This design was run with modified .lib files in place of the original ASAP7 PDK's. Gate delays, capacitances and power were changed (see the excerpt below), so these are not the results of the original ASAP7. The PDK's .lef, .gds and wire RC files are unchanged.

--- config.mk ---
export PLATFORM = asap7
export DESIGN_NAME = compa_search_ctrl
export DESIGN_NICKNAME = d
export VERILOG_FILES = /design/src/rtl/compa_pkg.sv /design/src/rtl/compa_search_ctrl.sv
export SDC_FILE = /design/constraint.sdc
export NUM_CORES = 1
export LEC_CHECK = 0
export BUFFER_PORTS_ARGS = -buffer_cell BUFx2_ASAP7_75t_R
export CORE_ASPECT_RATIO = 0.6
export CORE_UTILIZATION = 60
export CORNER = WC
export DETAILED_ROUTE_END_ITERATION = 12
export PLACE_DENSITY_LB_ADDON = 0.08
export SLEW_MARGIN = 15
export SYNTH_ARGS = -nofsm -noshare
export SYNTH_HDL_FRONTEND = slang
export SYNTH_SLANG_ARGS = --single-unit
export WC_NLDM_LIB_FILES = /design/modified/asap7sc7p5t_AO_RVT_SS_nldm_211120.lib /design/modified/asap7sc7p5t_INVBUF_RVT_SS_nldm_220122.lib /design/modified/asap7sc7p5t_OA_RVT_SS_nldm_211120.lib /design/modified/asap7sc7p5t_SIMPLE_RVT_SS_nldm_211120.lib /design/modified/asap7sc7p5t_SEQ_RVT_SS_nldm_220123.lib
--- constraint.sdc ---
# times in ps, capacitances in fF
create_clock -name clk -period 1205 [get_ports clk]
set_input_delay 180.75 -clock clk [delete_from_list [all_inputs] [get_ports clk]]
set_output_delay 180.75 -clock clk [all_outputs]
set_load 2 [all_outputs]
--- src/rtl/compa_pkg.sv ---
// Shared definitions for the compa comparator and its binary-search initiator.
// Holds the FSM state type, the {l,e,g} flag encodings and the steps-width helper.
package compa_pkg;

    typedef enum logic [1:0] {
        ST_IDLE   = 2'd0,
        ST_SETTLE = 2'd1,
        ST_EVAL   = 2'd2,
        ST_DONE   = 2'd3
    } state_e;

    localparam logic [2:0] CMP_LT = 3'b100;
    localparam logic [2:0] CMP_EQ = 3'b010;
    localparam logic [2:0] CMP_GT = 3'b001;

    // A search over W bits takes at most W+1 comparisons, so the count spans 0..W+1.
    function automatic int steps_w(input int w);
        return $clog2(w + 2);
    endfunction

endpackage

--- src/rtl/compa_search_ctrl.sv ---
// Binary-search initiator: drives the comparator's `a` operand and narrows [lo,hi]
// from the {l,e,g} response until the hidden `b` value is found or the flags contradict.
module compa_search_ctrl
    import compa_pkg::*;
#(
    parameter int W       = 4,
    parameter int CMP_LAT = 1
) (
    input  logic                   clk,
    input  logic                   rst_n,
    input  logic                   start,
    input  logic                   cmp_l,
    input  logic                   cmp_e,
    input  logic                   cmp_g,
    output logic [W-1:0]           guess,
    output logic                   busy,
    output logic                   done,
    output logic                   found,
    output logic                   err,
    output logic [W-1:0]           result,
    output logic [steps_w(W)-1:0]  steps
);

    localparam int SW = steps_w(W);
    localparam int CW = (CMP_LAT > 1) ? $clog2(CMP_LAT) : 1;

    localparam logic [W:0]    RANGE_MAX   = {1'b0, {W{1'b1}}};
    localparam logic [W-1:0]  FIRST_GUESS = RANGE_MAX[W:1];
    localparam logic [W:0]    ONE_X       = 1;
    localparam logic [SW-1:0] ONE_STEP    = 1;
    localparam logic [CW-1:0] CNT_ONE     = 1;
    localparam logic [CW-1:0] CNT_INIT    = CW'(CMP_LAT - 1);

    state_e        state_q, state_d;
    logic [W:0]    lo_q, lo_d;
    logic [W:0]    hi_q, hi_d;
    logic [W-1:0]  guess_q, guess_d;
    logic [CW-1:0] cnt_q, cnt_d;
    logic [SW-1:0] steps_q, steps_d;
    logic          found_q, found_d;
    logic          err_q, err_d;
    logic [W-1:0]  result_q, result_d;

    logic [2:0]    flags;
    logic [W:0]    guess_x;
    logic [W:0]    lo_up;
    logic [W:0]    hi_dn;
    logic [W:0]    sum_lt;
    logic [W:0]    sum_gt;

    // All range arithmetic is one bit wider than the operand so guess+1 and lo+hi never wrap.
    assign flags   = {cmp_l, cmp_e, cmp_g};
    assign guess_x = {1'b0, guess_q};
    assign lo_up   = guess_x + ONE_X;
    assign hi_dn   = guess_x - ONE_X;
    assign sum_lt  = lo_up + hi_q;
    assign sum_gt  = lo_q + hi_dn;

    always_comb begin
        state_d  = state_q;
        lo_d     = lo_q;
        hi_d     = hi_q;
        guess_d  = guess_q;
        cnt_d    = cnt_q;
        steps_d  = steps_q;
        found_d  = found_q;
        err_d    = err_q;
        result_d = result_q;

        case (state_q)
            ST_IDLE: begin
                if (start) begin
                    lo_d    = '0;
                    hi_d    = RANGE_MAX;
                    guess_d = FIRST_GUESS;
                    steps_d = '0;
                    found_d = 1'b0;
                    err_d   = 1'b0;
                    cnt_d   = CNT_INIT;
                    state_d = ST_SETTLE;
                end
            end

            ST_SETTLE: begin
                if (cnt_q == '0) begin
                    state_d = ST_EVAL;
                end else begin
                    cnt_d = cnt_q - CNT_ONE;
                end
            end

            ST_EVAL: begin
                steps_d = steps_q + ONE_STEP;
                state_d = ST_DONE;
                case (flags)
                    CMP_EQ: begin
                        result_d = guess_q;
                        found_d  = 1'b1;
                    end
                    CMP_LT: begin
                        if (guess_q == {W{1'b1}}) begin
                            err_d = 1'b1;
                        end else begin
                            lo_d = lo_up;
                            if (lo_up > hi_q) begin
                                err_d = 1'b1;
                            end else begin
                                guess_d = sum_lt[W:1];
                                cnt_d   = CNT_INIT;
                                state_d = ST_SETTLE;
                            end
                        end
                    end
                    CMP_GT: begin
                        if (guess_q == '0) begin
                            err_d = 1'b1;
                        end else begin
                            hi_d = hi_dn;
                            if (lo_q > hi_dn) begin
                                err_d = 1'b1;
                            end else begin
                                guess_d = sum_gt[W:1];
                                cnt_d   = CNT_INIT;
                                state_d = ST_SETTLE;
                            end
                        end
                    end
                    default: err_d = 1'b1;
                endcase
            end

            ST_DONE: state_d = ST_IDLE;

            default: state_d = ST_IDLE;
        endcase
    end

    always_ff @(posedge clk or negedge rst_n) begin
        if (!rst_n) begin
            state_q  <= ST_IDLE;
            lo_q     <= '0;
            hi_q     <= RANGE_MAX;
            guess_q  <= '0;
            cnt_q    <= '0;
            steps_q  <= '0;
            found_q  <= 1'b0;
            err_q    <= 1'b0;
            result_q <= '0;
        end else begin
            state_q  <= state_d;
            lo_q     <= lo_d;
            hi_q     <= hi_d;
            guess_q  <= guess_d;
            cnt_q    <= cnt_d;
            steps_q  <= steps_d;
            found_q  <= found_d;
            err_q    <= err_d;
            result_q <= result_d;
        end
    end

    assign guess  = guess_q;
    assign busy   = (state_q == ST_SETTLE) || (state_q == ST_EVAL);
    assign done   = (state_q == ST_DONE);
    assign found  = found_q;
    assign err    = err_q;
    assign result = result_q;
    assign steps  = steps_q;

endmodule

--- asap7_excerpts/config.mk ---
# From asap7/config.mk (excerpt)
# The design's config.mk overrides what is set with ?=.
export DONT_USE_CELLS          = *x1p*_ASAP7* *xp*_ASAP7*
export DONT_USE_CELLS          += SDF* ICG*
export PLACE_DENSITY ?= 0.60
export MIN_ROUTING_LAYER       ?= M2
export MIN_CLK_ROUTING_LAYER   ?= M4
export MAX_ROUTING_LAYER       ?= M7
--- asap7_excerpts/tech.lef ---
# From asap7/lef/asap7_tech_1x_201209.lef (excerpt)
LAYER M2
  TYPE ROUTING ;
  DIRECTION HORIZONTAL ;
  WIDTH 0.018 ;
  PITCH 0.045 0.036 ;
END M2
LAYER M3
  TYPE ROUTING ;
  DIRECTION VERTICAL ;
  PITCH 0.036 ;
  WIDTH 0.018 ;
END M3
LAYER M4
  TYPE ROUTING ;
  DIRECTION HORIZONTAL ;
  PITCH 0.048 ;
  WIDTH 0.024 ;
END M4
LAYER M5
  TYPE ROUTING ;
  DIRECTION VERTICAL ;
  PITCH 0.048 ;
  WIDTH 0.024 ;
END M5
LAYER M6
  TYPE ROUTING ;
  DIRECTION HORIZONTAL ;
  PITCH 0.064 ;
  WIDTH 0.032 ;
END M6
LAYER M7
  TYPE ROUTING ;
  DIRECTION VERTICAL ;
  PITCH 0.064 ;
  WIDTH 0.032 ;
  TYPE ROUTING ;
  DIRECTION VERTICAL ;
END M7
# From asap7/lef/asap7sc7p5t_28_R_1x_220121a.lef (excerpt)
SITE asap7sc7p5t
  CLASS CORE ;
  SIZE 0.054 BY 0.270 ;
END asap7sc7p5t
--- asap7_excerpts/setRC.tcl ---
# From asap7/setRC.tcl (excerpt)
# kohm/um and fF/um, for estimates until the routed wires are extracted.
set_layer_rc -layer M2 -resistance 4.62311E-02 -capacitance 1.84542E-01
set_layer_rc -layer M3 -resistance 3.63251E-02 -capacitance 1.53955E-01
set_layer_rc -layer M4 -resistance 2.03083E-02 -capacitance 1.89434E-01
set_layer_rc -layer M5 -resistance 1.93005E-02 -capacitance 1.71593E-01
set_layer_rc -layer M6 -resistance 1.18619E-02 -capacitance 1.76146E-01
set_layer_rc -layer M7 -resistance 1.25311E-02 -capacitance 1.47030E-01
set_wire_rc -signal -resistance 3.23151E-02 -capacitance 1.73323E-01
set_wire_rc -clock -resistance 5.13971E-02 -capacitance 1.44549E-01
--- asap7_excerpts/modified/cells.lib ---
/* Modified .lib (not the original ASAP7 values) */
/* Excerpt of the modified library that the flow read. It holds, for a selection of cell families,
   the type with the most total area after synthesis (run 1). It also covers part of the worst setup
   path after synthesis (run 1). Delay tables are given for some arcs of that path, cut to the rows
   and columns near its slews and loads. Where several tables fit an arc's edges, the slowest sets
   its delay; tables that set no delay on this path are left out. Further tables are examples, with
   their first few index points only. All files have the units and conditions of the first.
   Everything else is left out. */
/* /design/modified/asap7sc7p5t_AO_RVT_SS_nldm_211120.lib (modified) */
library (asap7sc7p5t_AO_RVT_SS_nldm_211120) {
  delay_model : table_lookup;
  capacitive_load_unit (1,ff);
  leakage_power_unit : "1pW";
  time_unit : "1ps";
  voltage_unit : "1V";
  nom_voltage : 0.63;
  lu_table_template (delay_template_7x7_x1) {
    variable_1 : input_net_transition;
    variable_2 : total_output_net_capacitance;
  }
  power_lut_template (power_template_7x7_x1) {
    variable_1 : input_transition_time;
    variable_2 : total_output_net_capacitance;
  }
  cell (AO21x1_ASAP7_75t_R) {
    area : 0.08748;
    leakage_power () {
      value : 1659.39;
    }
    pin (Y) {
      direction : output;
      function : "(A1 * A2) + (B)";
      max_capacitance : 46.08;
      internal_power () {
        related_pin : "B";
        when : "(!A1 * !A2)";
        rise_power (power_template_7x7_x1) {
          index_1 ("5, 10, 20");
          index_2 ("0.72, 1.44, 2.88");
          values ( \
            "0.0693566, 0.0716318, 0.0733706", \
            "0.0673476, 0.0697108, 0.0716139", \
            "0.0636538, 0.0657448, 0.0681125" \
          );
        }
      }
    }
    pin (A1) {
      direction : input;
      capacitance : 0.355009;
    }
    pin (A2) {
      direction : input;
      capacitance : 0.364494;
    }
    pin (B) {
      direction : input;
      capacitance : 0.365107;
    }
  }
  cell (AOI21x1_ASAP7_75t_R) {
    area : 0.11664;
    pin (Y) {
      direction : output;
      function : "(!A1 * !B) + (!A2 * !B)";
      max_capacitance : 23.04;
      timing () {
        related_pin : "B";
        timing_sense : negative_unate;
        timing_type : combinational;
        when : "(A1 * !A2)";
        cell_rise (delay_template_7x7_x1) {
          index_1 ("20, 40");
          index_2 ("0.36, 0.72");
          values ( \
            "18.4317, 21.0375", \
            "23.1232, 26.5625" \
          );
        }
      }
    }
    pin (A1) {
      direction : input;
      capacitance : 0.71032;
    }
    pin (A2) {
      direction : input;
      capacitance : 0.610893;
    }
    pin (B) {
      direction : input;
      capacitance : 0.735781;
    }
  }
}
/* /design/modified/asap7sc7p5t_INVBUF_RVT_SS_nldm_220122.lib (modified) */
library (asap7sc7p5t_INVBUF_RVT_SS_nldm_211120) {
  lu_table_template (delay_template_7x7_x1) {
    variable_1 : input_net_transition;
    variable_2 : total_output_net_capacitance;
  }
  power_lut_template (power_template_7x7_x1) {
    variable_1 : input_transition_time;
    variable_2 : total_output_net_capacitance;
  }
  cell (BUFx2_ASAP7_75t_R) {
    area : 0.0729;
    leakage_power () {
      value : 1584.16;
    }
    pin (Y) {
      direction : output;
      function : "A";
      max_capacitance : 92.16;
    }
    pin (A) {
      direction : input;
      capacitance : 0.48624;
    }
  }
  cell (BUFx3_ASAP7_75t_R) {
    area : 0.08748;
    pin (Y) {
      direction : output;
      function : "A";
      max_capacitance : 92.16;
      timing () {
        related_pin : "A";
        timing_sense : positive_unate;
        timing_type : combinational;
        cell_fall (delay_template_7x7_x1) {
          index_1 ("80, 160, 320");
          index_2 ("2.88, 5.76");
          values ( \
            "93.9167, 104.757", \
            "119.907, 131.788", \
            "153.519, 166.547" \
          );
        }
      }
    }
    pin (A) {
      direction : input;
      capacitance : 0.564199;
    }
  }
  cell (INVx1_ASAP7_75t_R) {
    area : 0.04374;
    leakage_power () {
      value : 728.373;
    }
    pin (Y) {
      direction : output;
      function : "!A";
      max_capacitance : 46.08;
      timing () {
        related_pin : "A";
        timing_sense : negative_unate;
        timing_type : combinational;
        cell_fall (delay_template_7x7_x1) {
          index_1 ("20, 40, 80, 160");
          index_2 ("0.72, 1.44, 2.88, 5.76");
          values ( \
            "15.8523, 20.5432, 28.8679, 45.481", \
            "21.3759, 28.0049, 37.9898, 54.5883", \
            "28.8273, 38.3833, 52.3931, 72.9994", \
            "39.0096, 52.2051, 71.51, 100.76" \
          );
        }
      }
      internal_power () {
        related_pin : "A";
        rise_power (power_template_7x7_x1) {
          index_1 ("5, 10, 20");
          index_2 ("0.72, 1.44");
          values ( \
            "0.07095, 0.0720453", \
            "0.0689218, 0.070483", \
            "0.0665979, 0.0676772" \
          );
        }
      }
    }
    pin (A) {
      direction : input;
      capacitance : 0.555615;
    }
  }
}
/* /design/modified/asap7sc7p5t_OA_RVT_SS_nldm_211120.lib (modified) */
library (asap7sc7p5t_OA_RVT_SS_nldm_211120) {
  lu_table_template (delay_template_7x7_x1) {
    variable_1 : input_net_transition;
    variable_2 : total_output_net_capacitance;
  }
  cell (OA21x2_ASAP7_75t_R) {
    area : 0.10206;
    leakage_power () {
      value : 2046.46;
    }
    pin (Y) {
      direction : output;
      function : "(A1 * B) + (A2 * B)";
      max_capacitance : 92.16;
      timing () {
        related_pin : "A1";
        timing_sense : positive_unate;
        timing_type : combinational;
        cell_rise (delay_template_7x7_x1) {
          index_1 ("5, 10");
          index_2 ("1.44, 2.88, 5.76");
          values ( \
            "48.3157, 57.5992, 73.8026", \
            "50.7654, 60.0618, 76.2704" \
          );
        }
      }
    }
    pin (A1) {
      direction : input;
      capacitance : 0.497615;
    }
    pin (A2) {
      direction : input;
      capacitance : 0.526636;
    }
    pin (B) {
      direction : input;
      capacitance : 0.51566;
    }
  }
}
/* /design/modified/asap7sc7p5t_SIMPLE_RVT_SS_nldm_211120.lib (modified) */
library (asap7sc7p5t_SIMPLE_RVT_SS_nldm_211120) {
  lu_table_template (delay_template_7x7_x1) {
    variable_1 : input_net_transition;
    variable_2 : total_output_net_capacitance;
  }
  cell (AND2x2_ASAP7_75t_R) {
    area : 0.08748;
    pin (Y) {
      direction : output;
      function : "(A * B)";
      max_capacitance : 92.16;
      timing () {
        related_pin : "B";
        timing_sense : positive_unate;
        timing_type : combinational;
        cell_rise (delay_template_7x7_x1) {
          index_1 ("10, 20");
          index_2 ("1.44, 2.88");
          values ( \
            "44.1669, 52.6332", \
            "48.965, 57.4081" \
          );
        }
      }
    }
    pin (A) {
      direction : input;
      capacitance : 0.326672;
    }
    pin (B) {
      direction : input;
      capacitance : 0.357983;
    }
  }
  cell (AND3x1_ASAP7_75t_R) {
    area : 0.08748;
    leakage_power () {
      value : 874.524;
    }
    pin (Y) {
      direction : output;
      function : "(A * B * C)";
      max_capacitance : 46.08;
    }
    pin (A) {
      direction : input;
      capacitance : 0.400528;
    }
    pin (B) {
      direction : input;
      capacitance : 0.373127;
    }
    pin (C) {
      direction : input;
      capacitance : 0.37255;
    }
  }
  cell (FAx1_ASAP7_75t_R) {
    area : 0.20412;
    leakage_power () {
      value : 2184.29;
    }
    pin (CON) {
      direction : output;
      function : "(!A * !B) + (!A * !CI) + (!B * !CI)";
      max_capacitance : 46.08;
      timing () {
        related_pin : "B";
        timing_sense : negative_unate;
        timing_type : combinational;
        when : "(!A * CI)";
        cell_rise (delay_template_7x7_x1) {
          index_1 ("40, 80");
          index_2 ("0.72, 1.44");
          values ( \
            "63.1413, 77.7769", \
            "80.2938, 97.043" \
          );
        }
      }
    }
    pin (SN) {
      direction : output;
      function : "(A * B * !CI) + (A * !B * CI) + (!A * B * CI) + (!A * !B * !CI)";
      max_capacitance : 46.08;
    }
    pin (A) {
      direction : input;
      capacitance : 1.71505;
    }
    pin (B) {
      direction : input;
      capacitance : 1.87657;
    }
    pin (CI) {
      direction : input;
      capacitance : 1.42402;
    }
  }
  cell (NAND2x1_ASAP7_75t_R) {
    area : 0.08748;
    leakage_power () {
      value : 601.741;
    }
    pin (Y) {
      direction : output;
      function : "(!A) + (!B)";
      max_capacitance : 46.08;
      timing () {
        related_pin : "A";
        timing_sense : negative_unate;
        timing_type : combinational;
        cell_rise (delay_template_7x7_x1) {
          index_1 ("5, 10");
          index_2 ("0.72, 1.44");
          values ( \
            "24.3049, 32.0116", \
            "26.9746, 34.7475" \
          );
        }
      }
    }
    pin (A) {
      direction : input;
      capacitance : 0.91565;
    }
    pin (B) {
      direction : input;
      capacitance : 0.9152;
    }
  }
  cell (NOR2x1_ASAP7_75t_R) {
    area : 0.08748;
    leakage_power () {
      value : 797.993;
    }
    pin (Y) {
      direction : output;
      function : "(!A * !B)";
      max_capacitance : 46.08;
      timing () {
        related_pin : "A";
        timing_sense : negative_unate;
        timing_type : combinational;
        cell_rise (delay_template_7x7_x1) {
          index_1 ("5, 10");
          index_2 ("0.72, 1.44, 2.88");
          values ( \
            "21.8932, 29.1938, 43.6358", \
            "24.4556, 31.8104, 46.3117" \
          );
        }
      }
    }
    pin (A) {
      direction : input;
      capacitance : 0.676948;
    }
    pin (B) {
      direction : input;
      capacitance : 0.688071;
    }
  }
  cell (OR3x1_ASAP7_75t_R) {
    area : 0.08748;
    leakage_power () {
      value : 769.114;
    }
    pin (Y) {
      direction : output;
      function : "(A) + (B) + (C)";
      max_capacitance : 46.08;
      timing () {
        related_pin : "A";
        timing_sense : positive_unate;
        timing_type : combinational;
        cell_rise (delay_template_7x7_x1) {
          index_1 ("5, 10");
          index_2 ("0.72, 1.44, 2.88");
          values ( \
            "22.1384, 27.7469, 38.4938", \
            "24.1454, 29.7814, 40.579" \
          );
        }
      }
    }
    pin (A) {
      direction : input;
      capacitance : 0.389917;
    }
    pin (B) {
      direction : input;
      capacitance : 0.362741;
    }
    pin (C) {
      direction : input;
      capacitance : 0.363111;
    }
  }
  cell (TIEHIx1_ASAP7_75t_R) {
    area : 0.04374;
    leakage_power () {
      value : 1.27523;
    }
    pin (H) {
      direction : output;
      function : "1";
    }
  }
  cell (XNOR2x2_ASAP7_75t_R) {
    area : 0.16038;
    leakage_power () {
      value : 2755.17;
    }
    pin (Y) {
      direction : output;
      function : "(A * B) + (!A * !B)";
      max_capacitance : 92.16;
      timing () {
        related_pin : "B";
        timing_sense : negative_unate;
        timing_type : combinational;
        when : "!A";
        cell_rise (delay_template_7x7_x1) {
          index_1 ("20, 40, 80");
          index_2 ("1.44, 2.88");
          values ( \
            "62.6864, 69.6938", \
            "70.2231, 77.2424", \
            "80.6846, 87.6841" \
          );
        }
      }
    }
    pin (A) {
      direction : input;
      capacitance : 0.84806;
    }
    pin (B) {
      direction : input;
      capacitance : 0.807264;
    }
  }
}
/* /design/modified/asap7sc7p5t_SEQ_RVT_SS_nldm_220123.lib (modified) */
library (asap7sc7p5t_SEQ_RVT_SS_nldm_220123) {
  lu_table_template (delay_template_7x7) {
    variable_1 : input_net_transition;
    variable_2 : total_output_net_capacitance;
  }
  power_lut_template (passive_power_template_7x1) {
    variable_1 : input_transition_time;
  }
  cell (DFFASRHQNx1_ASAP7_75t_R) {
    area : 0.37908;
    leakage_power () {
      value : 3323.64;
    }
    pin (QN) {
      direction : output;
      function : "IQN";
      max_capacitance : 46.08;
      timing () {
        related_pin : "CLK";
        timing_sense : non_unate;
        timing_type : rising_edge;
        cell_fall (delay_template_7x7) {
          index_1 ("5, 10");
          index_2 ("0.72, 1.44, 2.88, 5.76");
          values ( \
            "149.442, 166.839, 193.243, 231.466", \
            "152.85, 170.286, 196.695, 234.892" \
          );
        }
      }
    }
    pin (CLK) {
      direction : input;
      capacitance : 0.412283;
      internal_power () {
        when : "(!D * !RESETN * !SETN * !QN)";
        rise_power (passive_power_template_7x1) {
          index_1 ("5, 10");
          values ( \
            "0.186796, 0.185412" \
          );
        }
      }
    }
    pin (D) {
      direction : input;
      capacitance : 0.50142;
    }
    pin (RESETN) {
      direction : input;
      capacitance : 0.668824;
    }
    pin (SETN) {
      direction : input;
      capacitance : 0.975089;
    }
    ff (IQN,IQNN) {
      clear : "!SETN";
      clocked_on : "CLK";
      next_state : "!D";
      preset : "!RESETN";
    }
  }
}
The following results are with the modified .lib, not the original.
---- Word-level counts from Yosys, hierarchy flattened ----
Cells that the tools add are included.
storage, ports and cells
  output and inout port bits .............. 15
  logic and storage cells ................. 94
  flip-flop bits (word level) ............. 26
cells by class
  $add $sub $neg .......................... 6
  magnitude comparators ................... 2
  equal/unequal tests ..................... 22
  muxes and demuxes ....................... 41
  reductions and logical operators ........ 14
operator list
  operator                                                                  count
  5-bit two-way mux                                                         6
  4-bit two-way mux                                                         5
  5-bit case mux with 2 select lines                                        2
  4-bit case mux with 2 select lines                                        2
  7-bit AND reduction                                                       2
  2-bit two-way mux                                                         6
  3-bit inequality test (second input constant)                             4
  1-bit two-way mux                                                         11
  5-bit adder                                                               2
  5-bit > comparator                                                        2
  2-bit inequality test (second input constant)                             5
  4-bit inequality test (second input constant)                             2
  2-bit case mux with 4 select lines                                        1
  4-bit AND reduction                                                       2
  2-bit by 1-bit inequality test with 1-bit output (second input constant)  3
  1-bit case mux with 2 select lines                                        3
  1-bit case mux with 3 select lines                                        2
  3-bit case mux with 2 select lines                                        1
  2-bit AND reduction                                                       3
  4-bit by 1-bit adder with 5-bit output (second input constant)            1
  5-bit AND reduction                                                       1
  4-bit by 1-bit subtractor with 5-bit output (second input constant)       1
  2-bit == test (second input constant)                                     2
  4-bit == test (second input constant)                                     1
  other kinds (15)                                                          15

---- Depth between registers and ports, before layout ----
Gate-level depths: netlist (run 1).
  depth in word-level cells ............... 6
  depth in mapped cells ................... 14
  depth with buffers taken out ............ 13

---- Least setup slack after synthesis (run 1) ----
Ideal clock, no wire load.
  kind .................................... reg2reg
  start ................................... register guess_q[0] (netlist: guess[0])
  end ..................................... register guess_q[3] (netlist: guess[3])
  cell stages (with the launch flop) ...... 15
  setup slack ............................. 227.5 ps
  required time ........................... 1134.3 ps
  buffers on the path ..................... 1
  arrival time ............................ 906.8 ps
  path through ............................ DFFASRHQNx1 -> BUFx3 -> XOR2x2 -> INVx1 -> FAx1 -> INVx1 -> FAx1 -> INVx1 -> FAx1 -> XOR2x2 -> XNOR2x2 -> AND2x2 -> AO21x1 -> AOI21x1 -> AOI21x1
between the ends
  longest elaborated chain between the ends .. 6
  elaborated cells between the ends (all ways) .. 19
  classes of those cells .................. add/sub: 4; order compare: 2; eq/ne: 5; mux: 6; reduce/logical: 2
ends and longest elaborated chain
  item                                                                                                          RTL line                                            text
  start: declaration                                                                                            compa_search_ctrl.sv:37                             logic [W-1:0] guess_q, guess_d;
  start signal: assignment                                                                                      compa_search_ctrl.sv:153                            guess_q <= guess_d;
  4-bit by 1-bit subtractor with 5-bit output / 4-bit by 1-bit adder with 5-bit output (equally long branches)  compa_search_ctrl.sv:55, compa_search_ctrl.sv:54
  5-bit adder (on tied branches)                                                                                compa_search_ctrl.sv:57, compa_search_ctrl.sv:56
  4-bit two-way mux (on tied branches)                                                                          compa_search_ctrl.sv:119, compa_search_ctrl.sv:105
  4-bit two-way mux (on tied branches)                                                                          compa_search_ctrl.sv:115, compa_search_ctrl.sv:101
  4-bit case mux with 2 select lines                                                                            compa_search_ctrl.sv:95                             case (flags)
  4-bit case mux with 2 select lines                                                                            compa_search_ctrl.sv:70                             case (state_q)
Parallel ways exist; a longest one is shown, timed or not. The select of a mux whose other input is x is not followed.
A chain may end at the register's enable or synchronous reset.

---- Final worst setup path (run 1) ----
  start ................................... register guess_q[0] (netlist: guess[0])
  end ..................................... register guess_q[2] (netlist: guess[2])
Same word-level chain as after synthesis.

---- The excerpt's cells in the synthesized netlist (run 1) ----
instances and area
  library cell      count  total area (µm²)
  DFFASRHQNx1       25     9.477
  AO21x1            20     1.750
  INVx1             38     1.662
  OA21x2            16     1.633
  FAx1              6      1.225
  NAND2x1           14     1.225
  XNOR2x2           7      1.123
  OR3x1             12     1.050
  AND3x1            9      0.787
  NOR2x1            9      0.787
  BUFx2             10     0.729
  AOI21x1           6      0.700
  AND2x2            5      0.437
  BUFx3             5      0.437
  TIEHIx1           1      0.044
  other types (16)  41     5.205
  all cells         224    28.271

---- Worst setup path after synthesis (run 1), arc by arc ----
Ideal clock, no wire load.
start of the path
  kind .................................... reg2reg
  launch clock arrival .................... 0.0 ps
arc by arc
  library cell  pins       edge in and out  slew at the input (ps)  output load (fF)  arc delay (ps)
  DFFASRHQNx1   CLK -> QN  rise -> fall     0.0                     2.47              182.3
  BUFx3         A -> Y     fall -> fall     103.7                   5.27              110.9
  XOR2x2        A -> Y     fall -> rise     51.9                    1.35              81.7
  INVx1         A -> Y     rise -> fall     27.2                    3.75              37.2
  FAx1          B -> CON   fall -> rise     49.6                    0.56              63.8
  INVx1         A -> Y     rise -> fall     85.7                    1.42              39.1
  FAx1          CI -> CON  fall -> rise     41.4                    0.56              55.7
  INVx1         A -> Y     rise -> fall     84.7                    1.42              39.0
  FAx1          CI -> CON  fall -> rise     41.2                    0.85              61.4
  XOR2x2        B -> Y     rise -> fall     95.8                    0.73              72.0
  XNOR2x2       B -> Y     fall -> rise     23.7                    0.36              58.8
  AND2x2        B -> Y     rise -> rise     18.3                    0.36              41.8
  AO21x1        B -> Y     rise -> rise     17.6                    0.61              25.3
  AOI21x1       A2 -> Y    rise -> fall     18.4                    0.73              15.5
  AOI21x1       B -> Y     fall -> rise     31.3                    0.50              22.3
at the end point
  arrival time ............................ 906.8 ps
  required time ........................... 1134.3 ps
  setup slack ............................. 227.5 ps

The following results are with the modified .lib, not the original.
==> Flow_metrics.wiki, run 1 <==
{| class="wikitable"
! Metric !! Value
|-
| Cell-internal power || 0.0632 mW
|-
| Share of total power consumed by net switching || 47.8%
|-
| Number of post-CTS setup repair buffers || 0
|-
| Sum of buffers and inverters on the critical path || 2
|-
| Maximum clock skew at final layout || between 15 and 20 ps
|-
| Wire per inst || about 1.8 um
|-
| Share of the synthesized area in compound gates (AO/OA/AOI/OAI) || a little under a quarter
|-
| Run status || finished, final reports clean
|-
| Seq pwr share || roughly a quarter
|-
| Cell count along the critical path || 9
|-
| Clock net sink count || 25
|-
| Global-route usage over all layers || 8.54%
|-
| Port buffer count || 20
|-
| # diodes || 0
|-
| PD cells || between 3000 and 4000 mW/mm^2
|-
| Max Cap Viol || 0
|-
| Placed cell areas || about 30 sq um
|-
| Async set-or-reset flop fraction in the synthesized netlist || 100%
|-
| Combinational family with the most area after synthesis || compound AO/OA/AOI/OAI gates
|-
| Layout overhead on the synthesized area || 9.49%
|-
| Slowest cell delay on critical path || approximately 260 ps
|-
| DP Cell Count || around 290
|-
| Clock transition at the register clock pins on the worst setup and hold paths after CTS || 125 ps
|-
| Standard cell with the maximum stage delay on the critical path || DFFASRHQNx1_ASAP7_75t_R
|-
| Horizontal die dimension || about 11 um
|-
| Residual antenna-violating net count after detailed routing || 0
|-
| Overall die height || 7.32 um
|-
| I/O pin count || 21
|-
| Total grt overflow || 0
|-
| Final worst hold slack || approximately 48 ps
|-
| Number of buffers created by CTS || 3
|-
| Total of warnings raised by yosys || 1
|-
| Average vias per placed instance || roughly 6.9
|-
| End point of the critical path || guess[2]
|-
| Peak supply drop || ~1400 uV
|-
| Critical R2R Capture || guess[2]
|-
| Register-to-register setup slack || around 210 ps
|-
| Worst setup startpoint || guess[0]
|-
| Vias after detailed routing || just over 2k
|-
| Net Sw Power || 0.0581 mW
|-
| Total wire length || 521 um
|-
| Core area || around 45 sq um
|-
| Worst setup path class || reg2reg
|-
| Initial DRT Pass Iterations || 2
|-
| Critical register-to-register path startpoint || guess[0]
|-
| DIE AREA || between 70 and 80 sq um
|-
| Chain of cells forming the critical path || BUFx2, BUFx3, OR2x2, XNOR2x2, FAx1, FAx1, NAND2x1, AO21x1, OA21x2
|-
| CP max FO || 7
|-
| Fraction of final layout cells sized beyond drive strength 1 || 30.5%
|-
| Setup repair after global routing missed its margin || no
|-
| Global-route wire length before repair || around 860 um
|-
| Part of the cycle the worst path needs || between 80 and 90%
|-
| Final non-filler cell area || between 30 and 40 sq um
|-
| Post-synthesis instance area || 28.3 sq um
|-
| Required time of the critical path || ~1300 ps
|-
| Register bit total from synthesis || 25
|-
| Clk pwr share || between 6 and 7%
|-
| Sequential share of the synthesized area || between 30% and 40%
|-
| Final hold violation count || 0
|-
| Arithmetic-cell share of the synthesized area counting full adders, half adders and majority gates || 5.26%
|-
| Count of standard-cell rows || 19
|-
| Number of buffers between clock root and the deepest sink || 2
|-
| Cell family contributing the most delay on the critical path || flip-flops
|-
| LEAKAGE || 253 nW
|-
| Count of fill cells added during filler insertion || 256
|-
| Maximum frequency from static timing analysis || approximately 1000 MHz
|-
| H-tree depth reported by CTS || 1
|-
| TritonCTS clock tree || built
|-
| Hold Path Class || in2async
|-
| CTS Root Buffer Type || BUFx2_ASAP7_75t_R
|-
| Actual slew at the worst max-slew pin || between 200 and 250 ps
|-
| Instance count of the mapped netlist || 224
|-
| Final weighted congestion of routability-driven global placement || between 0.5 and 0.6
|-
| Final-layout setup total negative slack || 0 ps
|-
| Startpoint class of the critical path || register
|-
| Insertion delay to the later sink of the worst-skew pair || between 100 and 150 ps
|-
| Detailed Place HPWL || about 420 um
|-
| Count of hold-fix buffers inserted at cts || 0
|-
| Combinational share of power || between 60% and 70%
|-
| Distinct cell type count of the synthesized netlist || 31
|-
| Worst-case reg-to-reg path depth || 9
|-
| Xor/xnor share of the synthesized area || under 10%
|-
| Mean instance size in the synthesized netlist || about 0.13 sq um
|-
| Count of placed standard cells in the final layout, fillers left out || 297
|-
| Flip-flop cell with the highest count after synthesis || DFFASRHQNx1_ASAP7_75t_R
|-
| Slew Limit Fails || 0
|-
| Worst Path Arrival || between 1000 and 1500 ps
|-
| Final worst path period need || around 1000 ps
|-
| DRC violations left || 0
|-
| Effective utilization at floorplan || between 60% and 70%
|-
| Final-stage net count || approximately 270
|-
| Area share of and/or/nand/nor cells after synthesis || a little under a fifth
|-
| Cell repeated most along the worst path || FAx1_ASAP7_75t_R
|-
| Vias in the first global route || approximately 1.8k
|-
| Post-cts gate resize count || 0
|-
| Worst setup EP type || register
|-
| Violation count after the first detailed-routing iteration || between 40 and 50
|-
| Pin count of the biggest net entering global routing || 26
|-
| Relative slew slack || around a quarter
|-
| Number of setup violations in the final report || 0
|}
-- power by group through the flow --
stage          Combinational [mW]  Clock, mW  Sequential [mW]
6_report                   0.0828    0.00742           0.0313
5_1_grt                    0.0875    0.00807           0.0319
4_1_cts                    0.0816    0.00764           0.0319
3_5_place_dp               0.0811          0           0.0322
3_3_place_gp               0.0807          0           0.0321
2_1_floorplan              0.0741          0           0.0293
-- final cells by class --
class	instances	area (sq um)	area share, %
Multi-Input combinational cell	141	15.3	49.6
Sequential cell	25	9.48	30.6
Timing Repair Buffer	26	1.97	6.36
Inverter	38	1.66	5.37
Tap cell	38	1.11	3.58
Tie cell	25	1.09	3.53
Clock buffer	3	0.219	0.707
Clock inverter	1	0.0875	0.283
-- worst register-to-register path: cells and delay by family, from the launching register on --
family	cells	stage delay, ps
DFF	1	258
adders and majority gates	2	241
buffers and inverters	2	193
and+or+nand+nor	2	115
AOI/OAI and AO/OA	2	97
xor gates and xnor gates	1	67
-- per-stage QoR --
step           total power [mW]  worst slack [ps]  utilization, %
4_1_cts                   0.121               184            68.2
5_1_grt                   0.127               182            68.6
2_1_floorplan             0.103               228               -
6_report                  0.122               209            68.6
3_5_place_dp              0.113               203            67.5
3_3_place_gp              0.113               215            67.5
-- metal layers --
metal	part of all wire, %	global-route usage [%]	routed length, um
M2	39	22.8	203
M3	42	14.9	218
M4	17	2.65	89
M5	1.9	1.36	10
M6	0	0	0
M7	0	0	0
-- logic make-up (layout without fill, tap and decap cells) --
family / Yosys count / count (layout)
DFF: 25 / 25
and+or+nand+nor: 59 / 59
adders and majority gates: 8 / 8
buffers and inverters: 57 / 68
AOI/OAI and AO/OA: 61 / 61
xor gates and xnor gates: 13 / 13
other: 1 / 25
-- sequential cells by signal, indices dropped and copies added (netlist names) --
name,flops
err,1
steps,3
guess,4
hi_q,5
found,1
result,4
state_q,2
lo_q,5
-- worst min path at each step --
stage | slack (ps) | cells after the start | end
after detailed placement | 163 | 2 | found
after floorplan | 101 | 0 | hi_q[0]
final | 48 | 2 | steps[1]
after global placement | 161 | 2 | found
after CTS | 44 | 2 | steps[1]
after global routing | 42 | 2 | steps[1]
-- synthesized netlist by cell type, types with 6 or more instances --
| cell type | n | share of area, % |
|---|---|---|
| INVx1_ASAP7_75t_R | 38 | 5.9 |
| AO21x1_ASAP7_75t_R | 20 | 6.2 |
| XNOR2x2_ASAP7_75t_R | 7 | 4.0 |
| FAx1_ASAP7_75t_R | 6 | 4.3 |
| OR3x1_ASAP7_75t_R | 12 | 3.7 |
| NAND2x1_ASAP7_75t_R | 14 | 4.3 |
| BUFx2_ASAP7_75t_R | 10 | 2.6 |
| NOR2x1_ASAP7_75t_R | 9 | 2.8 |
| AND3x1_ASAP7_75t_R | 9 | 2.8 |
| OA211x2_ASAP7_75t_R | 6 | 2.5 |
| OA21x2_ASAP7_75t_R | 16 | 5.8 |
| AOI21x1_ASAP7_75t_R | 6 | 2.5 |
| XOR2x2_ASAP7_75t_R | 6 | 3.4 |
| DFFASRHQNx1_ASAP7_75t_R | 25 | 34 |
-- cells in the final DEF (no fill, tap or decap), types with 2 or more instances in the layout --
cell type                 n
OR4x1_ASAP7_75t_R         2
XOR2x2_ASAP7_75t_R        6
DFFASRHQNx1_ASAP7_75t_R  25
OAI21x1_ASAP7_75t_R       4
NOR2x1_ASAP7_75t_R        9
TIEHIx1_ASAP7_75t_R      25
AO22x1_ASAP7_75t_R        2
OA211x2_ASAP7_75t_R       6
BUFx2_ASAP7_75t_R        24
MAJx2_ASAP7_75t_R         2
FAx1_ASAP7_75t_R          6
OR2x2_ASAP7_75t_R         4
AND3x1_ASAP7_75t_R        9
AND2x2_ASAP7_75t_R        5
BUFx3_ASAP7_75t_R         5
INVx1_ASAP7_75t_R        38
XNOR2x2_ASAP7_75t_R       7
NAND2x1_ASAP7_75t_R      14
OR3x1_ASAP7_75t_R        12
OA21x2_ASAP7_75t_R       16
AO21x1_ASAP7_75t_R       20
AO221x1_ASAP7_75t_R       2
AO32x1_ASAP7_75t_R        3
AOI21x1_ASAP7_75t_R       6
Power figures use the tool's default switching activity.
==> inputs of run 2 (changes only) <==
==> constraint.sdc (replaced) <==
# times in ps, capacitances in fF
create_clock -name clk -period 980 [get_ports clk]
set_input_delay 147 -clock clk [delete_from_list [all_inputs] [get_ports clk]]
set_output_delay 147 -clock clk [all_outputs]
set_load 2 [all_outputs]
The following results are with the modified .lib, not the original.
==> run 2 against run 1 <==
Effect of this change:
- register-to-register slack worse by 180 ps
- via count is 0.34% higher
- flip-flop and latch count stayed put
- clock skew is 0.61 ps higher
- non-clock buffer count is 6 higher
- first-iteration DRC count is 8.2% lower
- final area is 2.1% higher
- worst setup slack worse by 180 ps
- critical endpoint is now guess[3]
- largest cell class unchanged
- largest power group unchanged
==> Flow_metrics.wiki, run 2 (synthesis gave the netlist of run 1 again) <==
{| class="wikitable"
! Metric !! Value
|-
| Initial DRT Pass Iterations || 4 (was 2)
|-
| Run status || finished, final reports clean (unchanged)
|-
| Final worst hold slack || 45.0 ps (was 47.7 ps)
|-
| CTS Root Buffer Type || BUFx2_ASAP7_75t_R (unchanged)
|-
| Core area || 45.2 sq um (unchanged)
|-
| H-tree depth reported by CTS || 1 (unchanged)
|-
| Global-route wire length before repair || 876 um (was 856 um)
|-
| Leading cell type in the layout, fill and taps excluded || INVx1_ASAP7_75t_R (unchanged)
|-
| Required time of the critical path || 1087 ps (was 1324 ps)
|-
| Hold Path Class || in2async (unchanged)
|-
| Worst setup path class || reg2reg (unchanged)
|-
| DIE AREA || 79.5 sq um (unchanged)
|-
| PD cells || 4830 mW/mm^2 (was 3930 mW/mm^2)
|-
| Worst setup EP type || register (unchanged)
|-
| Port buffer count || 20 (unchanged)
|-
| Max Cap Viol || 0 (unchanged)
|-
| Actual slew at the worst max-slew pin || 247 ps (was 238 ps)
|-
| Violation count after the first detailed-routing iteration || 45 (was 49)
|-
| Net Sw Power || 0.0720 mW (was 0.0581 mW)
|-
| Final non-filler cell area || 31.6 sq um (was 31.0 sq um)
|-
| Setup repair after global routing missed its margin || yes (was no)
|-
| LEAKAGE || 266 nW (was 253 nW)
|-
| DP Cell Count || 293 (was 291)
|-
| Wire length the detailed router placed on M2 || 220 um (was 203 um)
|-
| Combinational share of power || 68.5% (was 68.1%)
|-
| I/O pin count || 21 (unchanged)
|-
| Count of placed standard cells in the final layout, fillers left out || 303 (was 297)
|-
| Final hold violation count || 0 (unchanged)
|-
| Residual antenna-violating net count after detailed routing || 0 (unchanged)
|-
| Clock net sink count || 25 (unchanged)
|-
| Commonest cells after routing, fill and taps aside || 37 x INVx1_ASAP7_75t_R, 25 x BUFx2_ASAP7_75t_R, 25 x DFFASRHQNx1_ASAP7_75t_R, 25 x TIEHIx1_ASAP7_75t_R, 20 x AO21x1_ASAP7_75t_R (was 38 x INVx1_ASAP7_75t_R, 25 x DFFASRHQNx1_ASAP7_75t_R, 25 x TIEHIx1_ASAP7_75t_R, 24 x BUFx2_ASAP7_75t_R, 20 x AO21x1_ASAP7_75t_R)
|-
| Maximum clock skew at final layout || 16.8 ps (was 16.2 ps)
|-
| Share of total power consumed by net switching || 47.2% (was 47.8%)
|-
| Seq pwr share || 24.7% (was 25.8%)
|-
| Worst Path Arrival || 1061 ps (was 1115 ps)
|-
| Vias in the first global route || 1811 (was 1757)
|-
| M3 layer wire length in the routed design || 232 um (was 218 um)
|-
| Placed cell areas || 30.7 sq um (was 30.5 sq um)
|-
| Largest registers ranked by flip-flop count || hi_q: 5 flops, lo_q: 5 flops (unchanged)
|-
| Relative slew slack || 22.9% (was 25.6%)
|-
| Layout overhead on the synthesized area || 11.8% (was 9.49%)
|-
| Multi-input combinational cell area || 15.3 sq um (unchanged)
|-
| Number of buffers between clock root and the deepest sink || 2 (unchanged)
|-
| Slew Limit Fails || 0 (unchanged)
|-
| Area used by sequential logic in the layout || 9.48 sq um (unchanged)
|-
| Final weighted congestion of routability-driven global placement || 0.562 (was 0.568)
|-
| Cell-internal power || 0.0802 mW (was 0.0632 mW)
|-
| Final-stage net count || 278 (was 272)
|-
| Maximum frequency from static timing analysis || 1050 MHz (was 1000 MHz)
|-
| Final-layout setup total negative slack || 0 ps (unchanged)
|-
| Final worst path period need || 955 ps (was 996 ps)
|-
| Wire per inst || 1.78 um (was 1.75 um)
|-
| CP max FO || 9 (was 7)
|-
| Horizontal die dimension || 10.9 um (unchanged)
|-
| TritonCTS clock tree || built (unchanged)
|-
| Peak supply drop || 1660 uV (was 1420 uV)
|-
| Number of buffers created by CTS || 3 (unchanged)
|-
| Startpoint class of the critical path || register (unchanged)
|-
| Register-to-register setup slack || 25 ps (was 209 ps)
|-
| Clk pwr share || 6.8% (was 6.1%)
|-
| Total grt overflow || 0 (unchanged)
|-
| Part of the cycle the worst path needs || 97.4% (was 82.6%)
|-
| Total wire length || 539 um (was 521 um)
|-
| Clock transition at the register clock pins on the worst setup and hold paths after CTS || 113 ps (was 125 ps)
|-
| # diodes || 0 (unchanged)
|-
| Detailed Place HPWL || 440 um (was 417 um)
|-
| DRC violations left || 0 (unchanged)
|-
| Global-route usage over all layers || 8.77% (was 8.54%)
|-
| Average vias per placed instance || 6.78 (was 6.89)
|-
| Fraction of final layout cells sized beyond drive strength 1 || 32.5% (was 30.5%)
|-
| Overall die height || 7.32 um (unchanged)
|-
| Pin count of the biggest net entering global routing || 19 (was 26)
|-
| Total length of routed M4 wires || 73 um (was 89 um)
|-
| Uppermost layer routed || M5 (unchanged)
|-
| Insertion delay to the later sink of the worst-skew pair || 146 ps (was 147 ps)
|-
| Number of setup violations in the final report || 0 (unchanged)
|-
| Vias after detailed routing || 2054 (was 2047)
|-
| Count of standard-cell rows || 19 (unchanged)
|-
| Count of fill cells added during filler insertion || 257 (was 256)
|-
| Effective utilization at floorplan || 62.6% (unchanged)
|}
run 2: cell count changes in the layout (fill, tap and decap cells not counted), sizes merged:
cell  previous run  this run
BUF             29        36
INV             39        38
run 2: per-layer routing:
| layer | track usage (%) | up-vias |
|---|---|---|
| M1 | - | 770 |
| M2 | 22.7 | 1088 |
| M6 | 0 | 0 |
| M4 | 3.05 | 21 |
| M5 | 1.47 | 0 |
| M7 | 0 | - |
| M3 | 15.6 | 175 |
run 2: cell type report:
type / count / area share (%)
multi-input cells: 141 / 48.5
inverters: 38 / 5.31
tie cells: 25 / 3.46
clock buffers: 4 / 1.34
flip-flops and latches: 25 / 30.0
well taps: 38 / 3.51
repair buffers: 32 / 7.84
run 2: worst max-delay path: stages, from the launching register on:
cell and delay (ps):
DFFASRHQNx1_ASAP7_75t_R 260, BUFx3_ASAP7_75t_R 118, AND2x2_ASAP7_75t_R 68, XNOR2x2_ASAP7_75t_R 64
FAx1_ASAP7_75t_R 61, INVx1_ASAP7_75t_R 41, FAx1_ASAP7_75t_R 63, XOR2x2_ASAP7_75t_R 73
XNOR2x2_ASAP7_75t_R 59, AND2x2_ASAP7_75t_R 43, AO21x1_ASAP7_75t_R 26, AOI21x1_ASAP7_75t_R 16
AOI21x1_ASAP7_75t_R 24
run 2: timing repair:
action	in CTS	in global routing
endpoints found under the setup margin	0	2
setup buffers	0	4
hold buffers	2	0
endpoints found under the hold margin	8	0
gates resized for setup	0	1
run 2: final timing paths:
path,from,endpoint,cells past startpoint
worst max-delay path,guess[0],guess[3],12
worst min-delay path,rst_n,guess[2],3
worst max register to register,guess[0],guess[3],12
worst min register to register,found,found,2
max in group asynchronous,rst_n,hi_q[1],3
min in group clk,start,state_q[0],3
run 2: power by group through the flow:
stage / combinational [mW] / sequential, mW / clock, mW
after global placement: 0.101 / 0.0383 / 0
after global routing: 0.111 / 0.0383 / 0.0111
after CTS: 0.102 / 0.0380 / 0.0104
final: 0.105 / 0.0377 / 0.0103
after detailed placement: 0.102 / 0.0385 / 0
after floorplan: 0.0910 / 0.0360 / 0
run 2: through the flow:
stage	power (mW)	utilization, %	setup slack [ps]
floorplan	0.127	-	2.52
global placement	0.139	67.9	47.6
detailed placement	0.140	67.9	31.8
CTS	0.151	69.2	15.8
global route	0.160	70.0	-2.57
finish	0.152	70.0	25.3
==> inputs of run 3 (changes only) <==
--- a/config.mk
+++ b/config.mk
@@ -7,7 +7,7 @@
 export LEC_CHECK = 0
 export BUFFER_PORTS_ARGS = -buffer_cell BUFx2_ASAP7_75t_R
 export CORE_ASPECT_RATIO = 0.6
-export CORE_UTILIZATION = 60
+export CORE_UTILIZATION = 54
 export CORNER = WC
 export DETAILED_ROUTE_END_ITERATION = 12
 export PLACE_DENSITY_LB_ADDON = 0.08
==> constraint.sdc (replaced) <==
# times in ps, capacitances in fF
create_clock -name clk -period 840 [get_ports clk]
set_input_delay 126 -clock clk [delete_from_list [all_inputs] [get_ports clk]]
set_output_delay 126 -clock clk [all_outputs]
set_load 2 [all_outputs]
The following results are with the modified .lib, not the original.
==> run 3 against run 2 <==
Effect of this change:
- the flow now finishes with violations (setup timing)
- sequential share of layout area shrank 1.7 points
- critical path depth is the same
- first-iteration DRC count grew 13%
- non-clock buffer count grew 16
- clock power grew 4%
- global-route usage shrank 0.42 points
- via count grew 6.4%
- worst hold slack lost 22 ps
- largest cell class unchanged
==> Flow_metrics.wiki, run 3 (synthesis gave the netlist of run 1 again) <==
{| class="wikitable"
! Metric !! Value
|-
| Hold-critical path depth || 3
|-
| # diodes || 0 (unchanged)
|-
| Slew Limit Fails || 0 (unchanged)
|-
| Global-route usage over all layers || 8.35% (was 8.77%)
|-
| Worst Path Arrival || 1050 ps (was 1061 ps)
|-
| CTS Root Buffer Type || BUFx2_ASAP7_75t_R (unchanged)
|-
| Leading cell type in the layout, fill and taps excluded || INVx1_ASAP7_75t_R (unchanged)
|-
| Final worst path period need || 929 ps (was 955 ps)
|-
| Number of buffers between clock root and the deepest sink || 2 (unchanged)
|-
| GR Util M3 || 15.0% (was 15.6%)
|-
| Initial DRT Pass Iterations || 2 (was 4)
|-
| CP max FO || 6 (was 9)
|-
| Overall die height || 7.61 um (was 7.32 um)
|-
| Final-stage net count || 294 (was 278)
|-
| Vias after detailed routing || 2185 (was 2054)
|-
| Global-route wire length before repair || 910 um (was 876 um)
|-
| Vias in the first global route || 1874 (was 1811)
|-
| Relative slew slack || 21.4% (was 22.9%)
|-
| Worst-case reg-to-reg path depth || 12 (unchanged)
|-
| Hold Path Class || in2reg (was in2async)
|-
| Total grt overflow || 0 (unchanged)
|-
| Final weighted congestion of routability-driven global placement || 0.535 (was 0.562)
|-
| Clock transition at the register clock pins on the worst setup and hold paths after CTS || 122 ps (was 113 ps)
|-
| Worst setup EP type || register (unchanged)
|-
| H-tree depth reported by CTS || 1 (unchanged)
|-
| Startpoint class of the critical path || register (unchanged)
|-
| Largest registers ranked by flip-flop count || hi_q: 5 flops, lo_q: 5 flops (unchanged)
|-
| M2 Resource Use GR || 21.8% (was 22.7%)
|-
| Count of standard-cell rows || 20 (was 19)
|-
| Maximum frequency from static timing analysis || 1080 MHz (was 1050 MHz)
|-
| Run status || finished, violations left (was finished, final reports clean)
|-
| Final hold violation count || 0 (unchanged)
|-
| Busiest layer in global routing || M2 (unchanged)
|-
| Core area || 50.2 sq um (was 45.2 sq um)
|-
| Actual slew at the worst max-slew pin || 252 ps (was 247 ps)
|-
| DP Cell Count || 309 (was 293)
|-
| Max Cap Viol || 0 (unchanged)
|-
| Final-layout setup total negative slack || -342 ps (was 0 ps)
|-
| Pin count of the biggest net entering global routing || 19 (unchanged)
|-
| DRC violations left || 0 (unchanged)
|-
| Setup slack after layout || -88.8 ps (was 25.3 ps)
|-
| Required time of the critical path || 961 ps (was 1087 ps)
|-
| Part of the cycle the worst path needs || 111% (was 97.4%)
|-
| Peak supply drop || 2160 uV (was 1660 uV)
|-
| Detailed Place HPWL || 451 um (was 440 um)
|-
| Fraction of M4 tracks used by global routing || 3.35% (was 3.05%)
|-
| Wire per inst || 1.75 um (was 1.78 um)
|-
| Port buffer count || 20 (unchanged)
|-
| Commonest cells after routing, fill and taps aside || 35 x INVx1_ASAP7_75t_R, 25 x BUFx2_ASAP7_75t_R, 25 x DFFASRHQNx1_ASAP7_75t_R, 25 x TIEHIx1_ASAP7_75t_R, 22 x BUFx3_ASAP7_75t_R (was 37 x INVx1_ASAP7_75t_R, 25 x BUFx2_ASAP7_75t_R, 25 x DFFASRHQNx1_ASAP7_75t_R, 25 x TIEHIx1_ASAP7_75t_R, 20 x AO21x1_ASAP7_75t_R)
|-
| LEAKAGE || 307 nW (was 266 nW)
|-
| Clock net sink count || 25 (unchanged)
|-
| Insertion delay to the later sink of the worst-skew pair || 147 ps (was 146 ps)
|-
| Number of buffers created by CTS || 3 (unchanged)
|-
| Maximum clock skew at final layout || 14.4 ps (was 16.8 ps)
|-
| Number of setup violations in the final report || 9 (was 0)
|-
| PD cells || 5600 mW/mm^2 (was 4830 mW/mm^2)
|-
| Violation count after the first detailed-routing iteration || 51 (was 45)
|-
| Layout overhead on the synthesized area || 18.4% (was 11.8%)
|-
| DIE AREA || 86.2 sq um (was 79.5 sq um)
|-
| I/O pin count || 21 (unchanged)
|-
| TritonCTS clock tree || built (unchanged)
|-
| Horizontal die dimension || 11.3 um (was 10.9 um)
|-
| Average vias per placed instance || 6.81 (was 6.78)
|-
| Worst setup path class || reg2reg (unchanged)
|-
| Count of placed standard cells in the final layout, fillers left out || 321 (was 303)
|-
| Violations in the final reports || setup timing
|-
| Total wire length || 563 um (was 539 um)
|-
| Effective utilization at floorplan || 56.4% (was 62.6%)
|-
| Residual antenna-violating net count after detailed routing || 0 (unchanged)
|-
| Fraction of final layout cells sized beyond drive strength 1 || 38.1% (was 32.5%)
|-
| Setup repair after global routing missed its margin || yes (unchanged)
|}
[run 3: layer usage]
layer / vias up / wire [um]
M1: 802 / -
M4: 19 / 77
M5: 0 / 11
M3: 155 / 246
M6: 0 / 0
M7: - / 0
M2: 1209 / 227
[run 3: path summary, 6_finish.rpt]
check                      slack [ps]  startpoint    endpoint
setup / recovery                  -89    guess[0]    guess[3]
hold / removal                     23       start  state_q[0]
setup reg to reg                  -89    guess[0]    guess[3]
hold reg to reg                   156       found       found
max in group asynchronous         636       rst_n  state_q[0]
min in group asynchronous          32       rst_n     hi_q[1]
[run 3: timing repair]
action                                  4_1_cts  5_1_grt
setup buffers                                 5        0
gates cloned                                  0        0
hold endpoints to repair                     14        0
hold buffers                                  3        0
pin swaps                                     6        4
gates resized for setup                       7        5
endpoints found under the setup margin        7       11
[run 3: report_power, final]
group | internal (mW) | leakage (nW) | total (mW) | switching (mW)
Clock | 0.00214 | 3.83 | 0.0107 | 0.00852
Combinational | 0.0613 | 252 | 0.134 | 0.0719
Sequential | 0.0351 | 50.6 | 0.0433 | 0.00807
Total | 0.0986 | 307 | 0.187 | 0.0885
[run 3: cell type report]
class	count	area (sq um)
tap	40	1.17
multi-input combinational	141	15.6
clock inverter	1	0.0875
sequential	25	9.48
timing repair buffer	48	4.11
fill	271	16.7
inverter	38	1.72
clock buffer	3	0.219
tie	25	1.09
[run 3: worst max-delay path, stage by stage (launching register included)]
cell and delay, ps:
DFFASRHQNx1_ASAP7_75t_R 255, BUFx3_ASAP7_75t_R 109, AND2x2_ASAP7_75t_R 65, XNOR2x2_ASAP7_75t_R 65, FAx1_ASAP7_75t_R 62, INVx1_ASAP7_75t_R 41
FAx1_ASAP7_75t_R 64, XOR2x2_ASAP7_75t_R 73, XNOR2x2_ASAP7_75t_R 61, AND2x4_ASAP7_75t_R 41, AO21x1_ASAP7_75t_R 26, AOI21x1_ASAP7_75t_R 17
AOI21x1_ASAP7_75t_R 23
[run 3: metrics by stage]
stage                     instance area (sq um)  hold WS, ps  utilization (%)  setup WS (ps)  power [mW]
final                                      33.5         23.2             66.7          -88.8       0.187
after global routing                       33.5         17.8             66.7           -122       0.196
after CTS                                  33.3         19.9             66.4          -92.6       0.185
after detailed placement                   32.0          150             63.9           -118       0.169
after global placement                     32.0          150             63.9          -95.4       0.169
after floorplan                            29.3         46.3                -           -130       0.148
